This run uses the IHP SG13G2 PDK with a modified .lib file. The gates' delay, capacitance and power values were changed, so the results differ from those of the original IHP SG13G2. The other PDK files (.lef, .gds, wire RC) are unchanged.

### config.mk
export PLATFORM = ihp-sg13g2
export DESIGN_NAME = abc_de_responder
export DESIGN_NICKNAME = d
export VERILOG_FILES = /design/src/rtl/abc_de_pkg.sv /design/src/rtl/abc_de_dly.sv /design/src/rtl/abc_de_responder.sv
export SDC_FILE = /design/constraint.sdc
export NUM_CORES = 1
export LEC_CHECK = 0
export BUFFER_PORTS_ARGS = -buffer_cell sg13g2_buf_2
export CORE_AREA = 18 18 81 84
export DETAILED_ROUTE_END_ITERATION = 10
export DIE_AREA = 0 0 99 102
export GPL_ROUTABILITY_DRIVEN = 0
export LIB_FILES = /design/modified/sg13g2_stdcell_typ_1p20V_25C.lib
export SLEW_MARGIN = 0
export SYNTH_ARGS = -nofsm -noshare
export SYNTH_HDL_FRONTEND = slang
export SYNTH_SLANG_ARGS = --single-unit
### constraint.sdc
create_clock -name clk -period 1.5 [get_ports clk]
set_input_delay 0.15 -clock clk [delete_from_list [all_inputs] [get_ports clk]]
set_output_delay 0.15 -clock clk [all_outputs]
set_load 0.01 [all_outputs]
### src/rtl/abc_de_pkg.sv
// Shared constants for the a-b-c detector / delayed-response block.
package abc_de_pkg;

  localparam int unsigned E_DLY_MIN = 1;
  localparam int unsigned E_DLY_MAX = 4;
  localparam int unsigned CNT_W_DEF = 8;

endpackage

### src/rtl/abc_de_dly.sv
// Response delay line: every input pulse reappears exactly DEPTH cycles later.
module abc_de_dly
  import abc_de_pkg::*;
#(
  parameter int unsigned DEPTH = 2
) (
  input  logic clk,
  input  logic rst_n,
  input  logic in,
  output logic out,
  output logic busy
);

  logic [DEPTH-1:0] sr;

  generate
    if (DEPTH < E_DLY_MIN || DEPTH > E_DLY_MAX) begin : g_bad_depth
      $error("abc_de_dly: DEPTH out of range");
    end
  endgenerate

  // Shifting keeps back-to-back pulses distinct, so each one yields its own strobe.
  always_ff @(posedge clk or negedge rst_n) begin
    if (!rst_n) begin
      sr <= '0;
    end else begin
      sr <= (sr << 1) | DEPTH'(in);
    end
  end

  assign out = sr[DEPTH-1];

  // Outstanding means a pulse is still travelling and has not reached the output stage.
  generate
    if (DEPTH > 1) begin : g_busy
      assign busy = |sr[DEPTH-2:0];
    end else begin : g_no_busy
      assign busy = 1'b0;
    end
  endgenerate

endmodule

### src/rtl/abc_de_responder.sv
// Detects a##1 b##1 c, acknowledges with d, issues e a fixed delay later, keeps status.
module abc_de_responder
  import abc_de_pkg::*;
#(
  parameter int unsigned E_DLY = 2,
  parameter int unsigned CNT_W = CNT_W_DEF
) (
  input  logic             clk,
  input  logic             rst_n,
  input  logic             en,
  input  logic             a,
  input  logic             b,
  input  logic             c,
  output logic             d,
  output logic             e,
  output logic             busy,
  output logic [CNT_W-1:0] match_cnt,
  output logic             ovl_err
);

  logic a_q;
  logic ab_q;

  generate
    if (E_DLY < E_DLY_MIN || E_DLY > E_DLY_MAX) begin : g_bad_dly
      $error("abc_de_responder: E_DLY must be in 1..4");
    end
  endgenerate

  // Sequence history runs regardless of en so a match can straddle an en edge.
  always_ff @(posedge clk or negedge rst_n) begin
    if (!rst_n) begin
      a_q  <= 1'b0;
      ab_q <= 1'b0;
    end else begin
      a_q  <= a;
      ab_q <= a_q & b;
    end
  end

  assign d = ab_q & c & en;

  abc_de_dly #(
    .DEPTH (E_DLY)
  ) u_dly (
    .clk   (clk),
    .rst_n (rst_n),
    .in    (d),
    .out   (e),
    .busy  (busy)
  );

  // Saturating match counter.
  always_ff @(posedge clk or negedge rst_n) begin
    if (!rst_n) begin
      match_cnt <= '0;
    end else if (d && (match_cnt != '1)) begin
      match_cnt <= match_cnt + CNT_W'(1);
    end
  end

  // Sticky: a new match arrived before the previous response was issued.
  always_ff @(posedge clk or negedge rst_n) begin
    if (!rst_n) begin
      ovl_err <= 1'b0;
    end else if (d && busy) begin
      ovl_err <= 1'b1;
    end
  end

endmodule

### ihp-sg13g2_excerpts/config.mk
# From ihp-sg13g2/config.mk (excerpt)
# The design's config.mk overrides what is set with ?=.
export DONT_USE_CELLS += \
sg13g2_lgcp_1 \
sg13g2_sighold \
sg13g2_slgcp_1 \
sg13g2_dfrbp_2
export CORE_MARGIN ?= 17.5
export PLACE_DENSITY ?= 0.65
export MIN_ROUTING_LAYER    ?= Metal2
export MAX_ROUTING_LAYER    ?= Metal5
### ihp-sg13g2_excerpts/tech.lef
# From ihp-sg13g2/lef/sg13g2_tech.lef (excerpt)
LAYER Metal1
  TYPE ROUTING ;
  DIRECTION HORIZONTAL ;
  PITCH 0.42 ;
  WIDTH 0.16 ;
END Metal1
LAYER Metal2
  TYPE ROUTING ;
  DIRECTION VERTICAL ;
  PITCH 0.48 ;
  WIDTH 0.20 ;
END Metal2
LAYER Metal3
  TYPE ROUTING ;
  DIRECTION HORIZONTAL ;
  PITCH 0.42 ;
  WIDTH 0.20 ;
END Metal3
LAYER Metal4
  TYPE ROUTING ;
  DIRECTION VERTICAL ;
  PITCH 0.48 ;
  WIDTH 0.20 ;
END Metal4
LAYER Metal5
  TYPE ROUTING ;
  DIRECTION HORIZONTAL ;
  PITCH 0.42 ;
  WIDTH 0.20 ;
END Metal5
# From ihp-sg13g2/lef/sg13g2_stdcell.lef (excerpt)
SITE CoreSite
  CLASS CORE ;
  SIZE 0.48 BY 3.78 ;
END CoreSite
### ihp-sg13g2_excerpts/setRC.tcl
# From ihp-sg13g2/setRC.tcl (excerpt)
# kohm/um and pF/um, for estimates until the routed wires are extracted.
set_layer_rc -layer Metal2 -resistance 2.53519E-03 -capacitance 1.69121E-04
set_layer_rc -layer Metal3 -resistance 1.54329E-03 -capacitance 1.82832E-04
set_layer_rc -layer Metal4 -resistance 6.31424E-04 -capacitance 1.66454E-04
set_layer_rc -layer Metal5 -resistance 6.84051E-04 -capacitance 8.57431E-05
set_wire_rc -signal -resistance 2.07259E-03 -capacitance 1.73072E-04
set_wire_rc -clock -resistance 2.48603E-03 -capacitance 1.44812E-04
### ihp-sg13g2_excerpts/modified/cells.lib
/* modified .lib: these are not the original PDK's values */
/* Excerpt of the modified library that the flow read. Cells: for some kinds of gate, the type with
   the most total area after synthesis (run 1). It also covers part of the worst setup path after
   synthesis (run 1). Some of that path's arcs have their delay table, with only the index points
   near the path's slews and loads. Of an arc's conditions, only those that set its delay on the
   path are kept. Further tables are examples, with their first few index points only. Other cells,
   attributes and tables are omitted. */
/* /design/modified/sg13g2_stdcell_typ_1p20V_25C.lib (modified) */
library (sg13g2_stdcell_typ_1p20V_25C) {
  delay_model : table_lookup;
  capacitive_load_unit (1,pf);
  leakage_power_unit : "1pW";
  time_unit : "1ns";
  voltage_unit : "1V";
  input_threshold_pct_fall : 50;
  input_threshold_pct_rise : 50;
  nom_voltage : 1.2;
  output_threshold_pct_fall : 50;
  output_threshold_pct_rise : 50;
  slew_lower_threshold_pct_fall : 20;
  slew_lower_threshold_pct_rise : 20;
  slew_upper_threshold_pct_fall : 80;
  slew_upper_threshold_pct_rise : 80;
  power_lut_template (POWER_7x7ds1) {
    variable_1 : input_transition_time;
    variable_2 : total_output_net_capacitance;
  }
  lu_table_template (TIMING_DELAY_7x7ds1) {
    variable_1 : input_net_transition;
    variable_2 : total_output_net_capacitance;
  }
  power_lut_template (passive_POWER_7x1ds1) {
    variable_1 : input_transition_time;
  }
  cell (sg13g2_a21oi_1) {
    area : 9.072;
    cell_leakage_power : 167.136;
    pin (Y) {
      direction : "output";
      function : "!((A1*A2)+B1)";
      max_capacitance : 0.3;
      timing () {
        related_pin : "A1";
        timing_sense : negative_unate;
        timing_type : combinational;
        cell_rise (TIMING_DELAY_7x7ds1) {
          index_1 ("0.0186, 0.0966");
          index_2 ("0.001, 0.0234, 0.039");
          values ( \
            "0.0328371, 0.125092, 0.188115", \
            "0.0508535, 0.147813, 0.211133" \
          );
        }
      }
      internal_power () {
        related_pin : "B1";
        rise_power (POWER_7x7ds1) {
          index_1 ("0.0186, 0.0966");
          index_2 ("0.001, 0.0234");
          values ( \
            "0.00277802, 0.0033323", \
            "0.00270439, 0.00302401" \
          );
        }
      }
    }
    pin (A1) {
      direction : "input";
      capacitance : 0.00313448;
    }
    pin (A2) {
      direction : "input";
      capacitance : 0.00317147;
    }
    pin (B1) {
      direction : "input";
      capacitance : 0.00299342;
    }
  }
  cell (sg13g2_and3_1) {
    area : 12.7008;
    pin (X) {
      direction : "output";
      function : "(A*B*C)";
      max_capacitance : 0.3;
      timing () {
        related_pin : "C";
        timing_sense : positive_unate;
        timing_type : combinational;
        cell_rise (TIMING_DELAY_7x7ds1) {
          index_1 ("0.0186, 0.0966");
          index_2 ("0.001, 0.0234");
          values ( \
            "0.0813431, 0.140876", \
            "0.10428, 0.164329" \
          );
        }
      }
    }
    pin (A) {
      direction : "input";
      capacitance : 0.00263715;
    }
    pin (B) {
      direction : "input";
      capacitance : 0.00261499;
    }
    pin (C) {
      direction : "input";
      capacitance : 0.00262338;
    }
  }
  cell (sg13g2_and4_1) {
    area : 14.5152;
    cell_leakage_power : 161.024;
    pin (X) {
      direction : "output";
      function : "(A*B*C*D)";
      max_capacitance : 0.3;
      timing () {
        related_pin : "C";
        timing_sense : positive_unate;
        timing_type : combinational;
        cell_rise (TIMING_DELAY_7x7ds1) {
          index_1 ("0.0186, 0.0966");
          index_2 ("0.001, 0.0234, 0.039");
          values ( \
            "0.107185, 0.172925, 0.208569", \
            "0.129548, 0.195516, 0.231413" \
          );
        }
      }
    }
    pin (A) {
      direction : "input";
      capacitance : 0.00246456;
    }
    pin (B) {
      direction : "input";
      capacitance : 0.00259562;
    }
    pin (C) {
      direction : "input";
      capacitance : 0.00259084;
    }
    pin (D) {
      direction : "input";
      capacitance : 0.00259912;
    }
  }
  cell (sg13g2_buf_8) {
    area : 23.5872;
    cell_leakage_power : 1108.3;
    pin (X) {
      direction : "output";
      function : "A";
      max_capacitance : 2.4;
      timing () {
        related_pin : "A";
        timing_sense : positive_unate;
        timing_type : combinational;
        cell_rise (TIMING_DELAY_7x7ds1) {
          index_1 ("0.0186, 0.0966");
          index_2 ("0.001, 0.1872");
          values ( \
            "0.0575465, 0.132572", \
            "0.0964889, 0.172726" \
          );
        }
      }
    }
    pin (A) {
      direction : "input";
      capacitance : 0.00788052;
    }
  }
  cell (sg13g2_dfrbpq_1) {
    area : 48.9888;
    cell_leakage_power : 1031.24;
    pin (Q) {
      direction : "output";
      function : "IQ";
      max_capacitance : 0.3;
      timing () {
        related_pin : "CLK";
        timing_sense : non_unate;
        timing_type : rising_edge;
        cell_rise (TIMING_DELAY_7x7ds1) {
          index_1 ("0.0186, 0.0966");
          index_2 ("0.001, 0.0234, 0.039");
          values ( \
            "0.107855, 0.152874, 0.182762", \
            "0.133779, 0.179194, 0.209162" \
          );
        }
      }
    }
    pin (CLK) {
      direction : "input";
      capacitance : 0.00235423;
      internal_power () {
        rise_power (passive_POWER_7x1ds1) {
          index_1 ("0.0186, 0.0966, 0.174");
          values ( \
            "0.01889, 0.0182295, 0.0182746" \
          );
        }
      }
    }
    pin (D) {
      direction : "input";
      capacitance : 0.00120668;
    }
    pin (RESET_B) {
      direction : "input";
      capacitance : 0.00432366;
    }
    ff (IQ,IQN) {
      clear : "RESET_B'";
      clocked_on : "CLK";
      next_state : "D";
    }
  }
  cell (sg13g2_inv_1) {
    area : 5.4432;
    cell_leakage_power : 79.384;
    pin (Y) {
      direction : "output";
      function : "!(A)";
      max_capacitance : 0.3;
      timing () {
        related_pin : "A";
        timing_sense : negative_unate;
        timing_type : combinational;
        cell_rise (TIMING_DELAY_7x7ds1) {
          index_1 ("0.0186, 0.0966");
          index_2 ("0.001, 0.0234");
          values ( \
            "0.0115162, 0.0475423", \
            "0.0223067, 0.0713322" \
          );
        }
      }
    }
    pin (A) {
      direction : "input";
      capacitance : 0.00260938;
    }
  }
  cell (sg13g2_mux2_1) {
    area : 18.144;
    cell_leakage_power : 376.899;
    pin (X) {
      direction : "output";
      function : "(!S*A0)+(S*A1)";
      max_capacitance : 0.3;
      timing () {
        related_pin : "S";
        timing_sense : negative_unate;
        timing_type : combinational;
        when : "(A0 * !A1)";
        cell_fall (TIMING_DELAY_7x7ds1) {
          index_1 ("0.0186, 0.0966");
          index_2 ("0.001, 0.0234");
          values ( \
            "0.0859363, 0.126904", \
            "0.106635, 0.147558" \
          );
        }
      }
      internal_power () {
        related_pin : "S";
        rise_power (POWER_7x7ds1) {
          index_1 ("0.0186, 0.0966");
          index_2 ("0.001, 0.0234");
          values ( \
            "0.0115275, 0.0120109", \
            "0.0114115, 0.0118703" \
          );
        }
      }
    }
    pin (A0) {
      direction : "input";
      capacitance : 0.00286397;
    }
    pin (A1) {
      direction : "input";
      capacitance : 0.00297115;
    }
    pin (S) {
      direction : "input";
      capacitance : 0.00520182;
    }
  }
  cell (sg13g2_nand2_1) {
    area : 7.2576;
    cell_leakage_power : 157.616;
    pin (Y) {
      direction : "output";
      function : "!(A*B)";
      max_capacitance : 0.3;
      timing () {
        related_pin : "A";
        timing_sense : negative_unate;
        timing_type : combinational;
        cell_rise (TIMING_DELAY_7x7ds1) {
          index_1 ("0.0186, 0.0966, 0.174");
          index_2 ("0.001, 0.0234, 0.039");
          values ( \
            "0.022718, 0.0868603, 0.130096", \
            "0.0437056, 0.129513, 0.174291", \
            "0.0541793, 0.163308, 0.213434" \
          );
        }
      }
    }
    pin (A) {
      direction : "input";
      capacitance : 0.00323224;
    }
    pin (B) {
      direction : "input";
      capacitance : 0.00333549;
    }
  }
  cell (sg13g2_nor4_2) {
    area : 21.7728;
    cell_leakage_power : 277.354;
    pin (Y) {
      direction : "output";
      function : "!(A+B+C+D)";
      max_capacitance : 0.6;
      timing () {
        related_pin : "A";
        timing_sense : negative_unate;
        timing_type : combinational;
        cell_rise (TIMING_DELAY_7x7ds1) {
          index_1 ("0.0186, 0.0966, 0.174");
          index_2 ("0.001, 0.0468");
          values ( \
            "0.0756187, 0.262558", \
            "0.0929288, 0.280242", \
            "0.104254, 0.293525" \
          );
        }
      }
    }
    pin (A) {
      direction : "input";
      capacitance : 0.00535576;
    }
    pin (B) {
      direction : "input";
      capacitance : 0.00531696;
    }
    pin (C) {
      direction : "input";
      capacitance : 0.00527502;
    }
    pin (D) {
      direction : "input";
      capacitance : 0.00514659;
    }
  }
  cell (sg13g2_or2_1) {
    area : 9.072;
    cell_leakage_power : 156.257;
    pin (X) {
      direction : "output";
      function : "(A+B)";
      max_capacitance : 0.3;
      timing () {
        related_pin : "A";
        timing_sense : positive_unate;
        timing_type : combinational;
        cell_rise (TIMING_DELAY_7x7ds1) {
          index_1 ("0.0186, 0.0966, 0.174");
          index_2 ("0.001, 0.0234, 0.039");
          values ( \
            "0.0484754, 0.105213, 0.142566", \
            "0.0804361, 0.137624, 0.175022", \
            "0.101047, 0.158983, 0.196346" \
          );
        }
      }
    }
    pin (A) {
      direction : "input";
      capacitance : 0.002765;
    }
    pin (B) {
      direction : "input";
      capacitance : 0.00257277;
    }
  }
}
Results with the modified .lib:
* Yosys cells after proc, flatten, opt, wreduce, memory -nomap -nowiden
Index checks and enable logic that the tools add are counted.
** Cells by class
- Eq/ne operators :: 1
- Reductions and logical operators :: 2
- Add/subtract/negate cells :: 1
- Bitwise gates (word level) :: 4
** Operator list (number)
- $add 8x1->8 const B :: 1
- $ne 8x8->1 const B :: 1
- $and 1x1->1 :: 3
- $logic_and 1x1->1 :: 2
- $or 2x1->2 :: 1
** Storage, ports and cells
- Output and inout port bits :: 12
- Register bits after elaboration :: 13
- Bits of input ports :: 6
- Word-level logic and storage cells :: 13

* Logic depth before layout (Yosys ltp)
Gate-level depths: netlist (run 1).
- Depth in word-level cells :: 3
- Depth in mapped cells :: 4
- Depth with buffers taken out :: 3

* Cells and area by module
A second synthesis (run 1) with hierarchy kept.
** Second synthesis, totals
- Cell total of the unflattened synthesis :: 44
- Area total of the unflattened synthesis :: 974.3 sq um
** Modules (own cells, without submodules)
- abc_de_responder :: seq. area each 538.9 sq um, times used 1, cells an instance 42, area each 876.4 sq um
- abc_de_dly :: seq. area each 98.0 sq um, times used 1, cells an instance 2, area each 98.0 sq um

* Worst setup path before layout (run 1)
OpenSTA, ideal clock, no wires.
- Kind :: input to register
- From :: input en
- To :: register match_cnt[6]
- Setup time :: 0.081 ns
- Slack :: 0.869 ns
- Path buffers :: 1
- Stages on the path :: 4
- Arrival time :: 0.550 ns
- Data required time :: 1.419 ns
- Path through :: and3_1 buf_8 and4_1 mux2_1
** Between the ends
- Word-level cells in the longest chain between the ends :: 2
** Ends and longest elaborated chain
- start, declared :: line abc_de_responder.sv:10 : input logic en,
- $and 1x1->1 :: line abc_de_responder.sv:41 : assign d = ab_q & c & en;
- via d :: line abc_de_responder.sv:14 : output logic d,
- $logic_and 1x1->1 :: line abc_de_responder.sv:57 : end else if (d && (match_cnt != '1)) begin
- end signal, assigned :: line abc_de_responder.sv:58 : match_cnt <= match_cnt + CNT_W'(1);
- end, declared :: line abc_de_responder.sv:17 : output logic [CNT_W-1:0] match_cnt,
The timed path passes the listed nets, and every way through them passes these cells.
A chain may end at the register's enable or synchronous reset.

* Worst setup path in the final report (run 1)
- From :: register ab_q
- To :: output d
** Between the ends
- Word-level cells in the longest chain between the ends :: 2
** Ends and longest elaborated chain
- start, declared :: line abc_de_responder.sv:22 : logic ab_q;
- start signal, assigned :: line abc_de_responder.sv:37 : ab_q <= a_q & b;
- $and 1x1->1 (2 in a row) :: line abc_de_responder.sv:41
- end, declared :: line abc_de_responder.sv:14
Every way passes these cells.

* The excerpt's cells in the synthesized netlist (run 1)
** Instances and area
- dfrbpq_1 :: number 13, area 636.9 sq um
- mux2_1 :: number 3, area 54.4 sq um
- a21oi_1 :: number 5, area 45.4 sq um
- and4_1 :: number 3, area 43.5 sq um
- buf_8 :: number 1, area 23.6 sq um
- nand2_1 :: number 3, area 21.8 sq um
- nor4_2 :: number 1, area 21.8 sq um
- and3_1 :: number 1, area 12.7 sq um
- inv_1 :: number 2, area 10.9 sq um
- or2_1 :: number 1, area 9.1 sq um
- types not in the excerpt (7) :: number 11, area 108.9 sq um
- total :: number 44, area 988.8 sq um

* Slew, load and delay along the worst setup path after synthesis (run 1)
OpenSTA, ideal clock, no wires.
** Start of the path
- Kind :: input to register
- Arrival at the input port :: 0.1500 ns
** Arcs
- and3_1 :: timing arc C to X, edge in and out rise to rise, input slew 0.0000 ns, load capacitance 0.0080 pF, arc delay 0.0945 ns
- buf_8 :: timing arc A to X, edge in and out rise to rise, input slew 0.0404 ns, load capacitance 0.0296 pF, arc delay 0.0800 ns
- and4_1 :: timing arc C to X, edge in and out rise to rise, input slew 0.0300 ns, load capacitance 0.0082 pF, arc delay 0.1316 ns
- mux2_1 :: timing arc S to X, edge in and out rise to fall, input slew 0.0467 ns, load capacitance 0.0012 pF, arc delay 0.0938 ns
** At the end point
- Arrival time :: 0.5499 ns
- Data required time :: 1.4190 ns
- Slack :: 0.8690 ns

Results with the modified .lib:
==> key figures, run 1 <==
Status
  • Status: finished clean

Floorplan
  • Rows: 17
  • Initial core utilization: 24.7%
  • Die footprint: a little over 10000 µm²
  • DIE WIDTH: about 99 µm
  • Tap Cells: 0
  • IO Pins: 18
  • Die Y: 102 µm
  • Core area: around 4000 µm²

Cells and area
  • Final Net Count: roughly 70
  • Ant diodes: 0
  • Commonest non-fill, non-tap cells in the layout: 21 x buf_2, 13 x dfrbpq_1, 5 x a21oi_1
  • Commonest non-fill, non-tap cell in the layout: buf_2
  • Area growth from synthesis to layout: 17.6%
  • Fin cells: 65
  • Layout cell share with drive strength beyond 1: 33.8%
  • FILL cells: 287
  • Post-route cell area: around 1200 µm²

Worst setup path
  • CP endpoint kind: output port
  • WP data required: 1.35 ns
  • R2R Setup Slk: 0.83 ns
  • Startpoint Class: flip-flop
  • Setup CP Type: reg -> out
  • Worst endpoint data arrival time: approximately 0.61 ns
  • R2R Path End: match_cnt[6]
  • Max FO, Critical Path: 8
  • R2r worst-path depth: 3
  • Worst r2r src: match_cnt[0]

STA
  • Max-fanout violation count: 0
  • Least-Margin Pin Slew: 0.212 ns
  • Final Hold Viols: 0
  • Clk_skew: 0.00375 ns
  • RSZ-0062 raised after global routing: false
  • # setup viols final: 0
  • Final Cycle Share: 50.5%
  • Setup TNS: 0 ns
  • Max_slew headroom: between 90% and 100%
  • Pins Over Slew Limit: 0
  • Max Fclk: between 1 and 1.5 GHz
  • Minimum clock period: 0.758 ns

Clocking
  • Clk Latency, worst-skew pair: roughly 0.17 ns
  • Clock tree sinks: 13
  • Clock transition at path regs: 0.07 ns
  • CTS tree: built
  • H-tree lvl count: 1
  • Clk buf depth: 2
  • Root buf cell: buf_2
  • Cts hold-fix bufs: 0
  • TritonCTS buffer count: 3
  • Post-cts resize count: 0
  • Postcts setup bufs: 0

Power and ir drop
  • Pwr Total: 1220 µW
  • Max VDD drop: 0.00231 V
  • Leakage: 0.235 µW
  • Pwr dens: 1050 nW/µm²

Synthesis
  • Syn nets: 50
  • Netlist cell types: 17
  • Synthesized flop and latch total: 13
  • Sequential area share after synthesis: between 60% and 70%
  • Cell Area, Synth: 989 µm²
  • Mapped Avg Cell Area: 22.5 µm²
  • Most frequently used flop master after synthesis: dfrbpq_1
  • Synthesis warning total: 1
  • Cell count after synthesis: 44

Detailed routing
  • DR WL Metal3: 913 µm
  • Detailed-route via count: about 380
  • Uppermost routed layer: Metal4
  • Detail Route Antenna Nets: 0
  • Routed wl Metal4: 7 µm
  • Initial DRC count: 25
  • WL Metal2: 814 µm
  • Drt pass-1 iters: 4
  • Wirelength per Cell: 26.7 µm
  • DR vias/cell: just under 6
  • Post-Route WL: 1740 µm
  • Drt drc: 0

GRT
  • Initial antenna violation count: 0
  • Grt total ovfl: 0
  • Largest net degree at the start of global routing: 9
  • Gr usage total: 2.62%
  • Vias in the first global route: 415
  • First-pass GRT wire length: 2710 µm

Place
  • Placed cell count: 61
  • Post-DP HPWL: 1380 µm
  • Dpl cell area: 1130 µm²
  • I/O Buffers: 17

Worst hold path
  • Hold Crit Endpoint: a_q
  • Hold Path Depth: 1
  • Hold Crit Class: in -> reg
  • Worst min-delay path startpoint: a

Job
  • Max_cap viols: 0
## synth_stat cells (2+ instances only)
cell type / count / share of area [%]
a21o_1: 3 / 3.9
a21oi_1: 5 / 4.6
and4_1: 3 / 4.4
dfrbpq_1: 13 / 64
inv_1: 2 / 1.1
mux2_1: 3 / 5.5
nand2_1: 3 / 2.2
nand3_1: 2 / 1.8
nor2_1: 2 / 1.5
## state kept, by name, indices dropped and copies added (netlist names)
signal / cells
ovl_err: 1
ab_q: 1
u_dly.sr: 2
a_q: 1
match_cnt: 8
## report_power, final
| group | internal (µW) | switching [µW] |
|---|---|---|
| clock network | 53.6 | 61.5 |
| registers | 927 | 43.8 |
| logic | 71.6 | 61.8 |
| total | 1050 | 167 |
## worst max-delay path by stage
stage	slack [ns]	depth (start not counted)	endpoint	from
3_5_place_dp	0.76	4	match_cnt[6]	en
2_1_floorplan	0.87	4	match_cnt[6]	en
6_report	0.74	2	d	ab_q
3_3_place_gp	0.77	4	match_cnt[6]	en
4_1_cts	0.72	2	d	ab_q
5_1_grt	0.66	2	d	ab_q
## layout make-up
class                      instances  area (µm²)  area share (%)
inverter                           2        10.9           0.936
sequential                        13         637            54.8
timing repair buffer              18         161            13.9
clock buffer                       4        36.3            3.12
multi-input combinational         28         318            27.3
## per-stage QoR
stage	setup WS, ns	util [%]	hold slack [ns]
after detailed placement	0.761	28.1	0.144
after global routing	0.663	29.0	0.0226
after global placement	0.773	28.1	0.140
after CTS	0.719	29.0	0.0423
final	0.742	29.0	0.0513
after floorplan	0.869	-	0.152
## kinds of logic after synthesis
family | after synthesis | share of synthesized area (%)
buffers and inverters | 3 | 3.49
multiplexers | 3 | 5.50
AND/OR/NAND/NOR | 17 | 18.2
flip-flops | 13 | 64.4
AO/OA/AOI/OAI | 8 | 8.44
## routing by layer
layer / vias to the layer above / track usage (%)
Metal5: - / 0
Metal4: 0 / 0
Metal3: 4 / 4.91
Metal2: 170 / 5.59
Metal1: 209 / -
## worst max-delay path: stages (launching register included)
cell and delay [ns]:
dfrbpq_1 0.14, and3_1 0.17, buf_2 0.13
(Power assumes the default switching activity.)
==> run 2, diff against run 1 <==
--- a/config.mk
+++ b/config.mk
@@ -5,6 +5,7 @@
 export SDC_FILE = /design/constraint.sdc
 export NUM_CORES = 1
 export LEC_CHECK = 0
+export ABC_AREA = 1
 export BUFFER_PORTS_ARGS = -buffer_cell sg13g2_buf_2
 export CORE_AREA = 18 18 81 84
 export DETAILED_ROUTE_END_ITERATION = 10
==> constraint.sdc (replaced) <==
create_clock -name clk -period 0.8 [get_ports clk]
set_input_delay 0.08 -clock clk [delete_from_list [all_inputs] [get_ports clk]]
set_output_delay 0.08 -clock clk [all_outputs]
set_load 0.01 [all_outputs]
Results with the modified .lib:
==> run 2 against run 1 <==
Against the previous run:
- worst hold slack got worse by 0.017 ns
- largest power group unchanged
- cell count increased by 32%
- clock-buffer cell count unchanged
- highest routed layer unchanged
- wire length decreased by 0.17%
- final area increased by 13%
- non-clock buffer count increased by 3
==> key figures, run 2 <==
Worst setup path
  • CP endpoint kind: output port
  • Crit. Startpoint: ab_q
  • Worst r2r src: ab_q
  • Startpoint Class: flip-flop
  • R2R Path End: match_cnt[1]
  • Worst endpoint data arrival time: 0.55 ns
  • R2R Setup Slk: 0.17 ns
  • WP data required: 0.72 ns
  • Setup CP Type: reg -> out
  • R2r worst-path depth: 7
  • Crit path to: d
  • Max FO, Critical Path: 4

Place
  • Dpl cell area: 1250 µm²
  • Placed cell count: 80
  • I/O Buffers: 17
  • Post-DP HPWL: roughly 1400 µm

Synthesis
  • Netlist cell types: 16
  • Cell count after synthesis: 61
  • Syn nets: 67
  • Count leader, synth: dfrbpq_1
  • Top cells by count, synth: 13 x dfrbpq_1, 10 x inv_1, 10 x nor2_1, 5 x xnor2_1
  • Yosys top cell area share: 59.0%
  • Synth area leader: dfrbpq_1
  • Sequential area share after synthesis: roughly three fifths
  • Mapped Avg Cell Area: 17.7 µm²
  • Most frequently used flop master after synthesis: dfrbpq_1
  • Ranking of synthesized cells by area: dfrbpq_1 59%, nor2_1 6.7%, xnor2_1 6.7%
  • Synthesized flop and latch total: 13
  • Synthesis warning total: 1
  • Cell Area, Synth: 1080 µm²

GRT
  • Grt total ovfl: 0
  • Initial antenna violation count: 0
  • Vias in the first global route: 442
  • First-pass GRT wire length: 2760 µm
  • Grt peak-use layer: Metal2
  • Metal3 usage: 3.05%
  • Metal2 usage: around 8.0%
  • Metal4 usage: 0%
  • Gr usage total: around 2.6%
  • Largest net degree at the start of global routing: 8

Floorplan
  • DIE WIDTH: 99 µm
  • Rows: 17
  • Initial core utilization: a little over a quarter
  • Die footprint: 10100 µm²
  • IO Pins: 18
  • Die Y: 102 µm
  • Tap Cells: 0
  • Core area: 4010 µm²

STA
  • Setup TNS: 0 ns
  • Final Cycle Share: approximately 80%
  • # setup viols final: 0
  • Least-Margin Pin Slew: 0.120 ns
  • Clk_skew: 0.00178 ns
  • Final Hold Viols: 0
  • Max Fclk: 1.58 GHz
  • Max_slew headroom: 95.2%
  • RSZ-0062 raised after global routing: false
  • Max-fanout violation count: 0
  • Minimum clock period: 0.633 ns
  • Pins Over Slew Limit: 0

Power and ir drop
  • Leakage: 0.229 µW
  • Flop pwr share: 71.8%
  • Max VDD drop: ~0.0084 V
  • Int Power: approximately 2300 µW
  • Clock share of power: 8.2%
  • Pwr dens: 2060 nW/µm²
  • Sw Ratio: 15.9%
  • Net Sw Power: ~430 µW
  • Gate power share: 20.0%

Cells and area
  • Largest register FFs: 8
  • Ant diodes: 0
  • Top flop regs: match_cnt: 8 flops, u_dly.sr: 2 flops
  • Area growth from synthesis to layout: 21.5%
  • Layout cell share with drive strength beyond 1: between 30% and 40%
  • Most flop-heavy register: match_cnt
  • Fin cells: 86
  • Commonest non-fill, non-tap cell in the layout: buf_2
  • Final Net Count: 93
  • Final Util: 32.7%
  • Post-route cell area: 1310 µm²
  • FILL cells: 271
  • Commonest non-fill, non-tap cells in the layout: 23 x buf_2, 13 x dfrbpq_1, 10 x inv_1, 10 x nor2_1, 5 x xnor2_1

Detailed routing
  • Drt pass-1 iters: 3
  • Detailed-route via count: ~420
  • Routed wl Metal4: 19 µm
  • Drt drc: 0
  • WL Metal2: 1110 µm
  • Initial DRC count: 18
  • DR vias/cell: between 4 and 5
  • Detail Route Antenna Nets: 0
  • DR WL Metal3: 606 µm
  • Post-Route WL: 1730 µm
  • Wirelength per Cell: around 20 µm

Clocking
  • TritonCTS buffer count: 3
  • CTS tree: built
  • Clk Latency, worst-skew pair: 0.17 ns
  • Clock tree sinks: 13
  • Clock transition at path regs: 0.07 ns
  • Clk buf depth: 2
  • Root buf cell: buf_2
  • H-tree lvl count: 1

Status
  • Status: finished clean

Job
  • Max_cap viols: 0

Worst hold path
  • Hold Path Depth: 2
  • Hold Crit Class: in -> reg
## run 2: what timing repair did
action,in CTS,in global routing
endpoints found under the hold margin,1,0
hold buffers,1,0
setup buffers,0,1
endpoints found under the setup margin,0,1
resized for setup,0,1
## run 2: critical path: stages (launching register included)
cell      delay, ns
dfrbpq_1       0.13
inv_2          0.01
nor3_2         0.05
buf_2          0.10
buf_2          0.09
## run 2: metrics by stage
stage	hold WS, ns	total power (µW)	setup slack (ns)
2_1_floorplan	0.102	2330	0.214
3_3_place_gp	0.141	2520	0.196
3_5_place_dp	0.149	2530	0.190
4_1_cts	0.0301	2740	0.000690
5_1_grt	0.0124	2820	0.118
6_report	0.0341	2710	0.167
## run 2: layer usage
layer / part of all wire [%] / vias up
Metal5: 0 / -
Metal3: 35 / 4
Metal1: - / 244
Metal4: 1.1 / 0
Metal2: 64 / 169
## run 2: how the worst min path moves through the flow
stage	startpoint	to	slack [ns]
floorplan	a	a_q	0.10
global placement	u_dly.sr[0]	u_dly.sr[1]	0.14
detailed placement	u_dly.sr[0]	u_dly.sr[1]	0.15
CTS	b	ab_q	0.03
global route	b	ab_q	0.01
finish	b	ab_q	0.03
## run 2: cells by family after synthesis
| kind of cell | after synthesis | synth area share, % |
|---|---|---|
| compound gates | 2 | 1.68 |
| simple gates | 27 | 24.2 |
| buf+inv | 13 | 7.06 |
| xor+xnor | 6 | 8.07 |
| flops | 13 | 59.0 |
## run 2: power by group through the flow
| stage | clock, µW | combinational, µW | sequential (µW) |
|---|---|---|---|
| global placement | 0 | 545 | 1980 |
| finish | 221 | 542 | 1940 |
| detailed placement | 0 | 550 | 1980 |
| CTS | 233 | 557 | 1950 |
| global route | 261 | 602 | 1960 |
| floorplan | 0 | 322 | 2010 |
## run 2: final cells by class
| type | count | area (µm²) | share of cell area (%) |
|---|---|---|---|
| sequential | 13 | 637 | 48.5 |
| multi-input combinational | 35 | 367 | 27.9 |
| timing repair buffer | 21 | 196 | 14.9 |
| inverter | 13 | 76.2 | 5.81 |
| clock buffer | 4 | 36.3 | 2.77 |
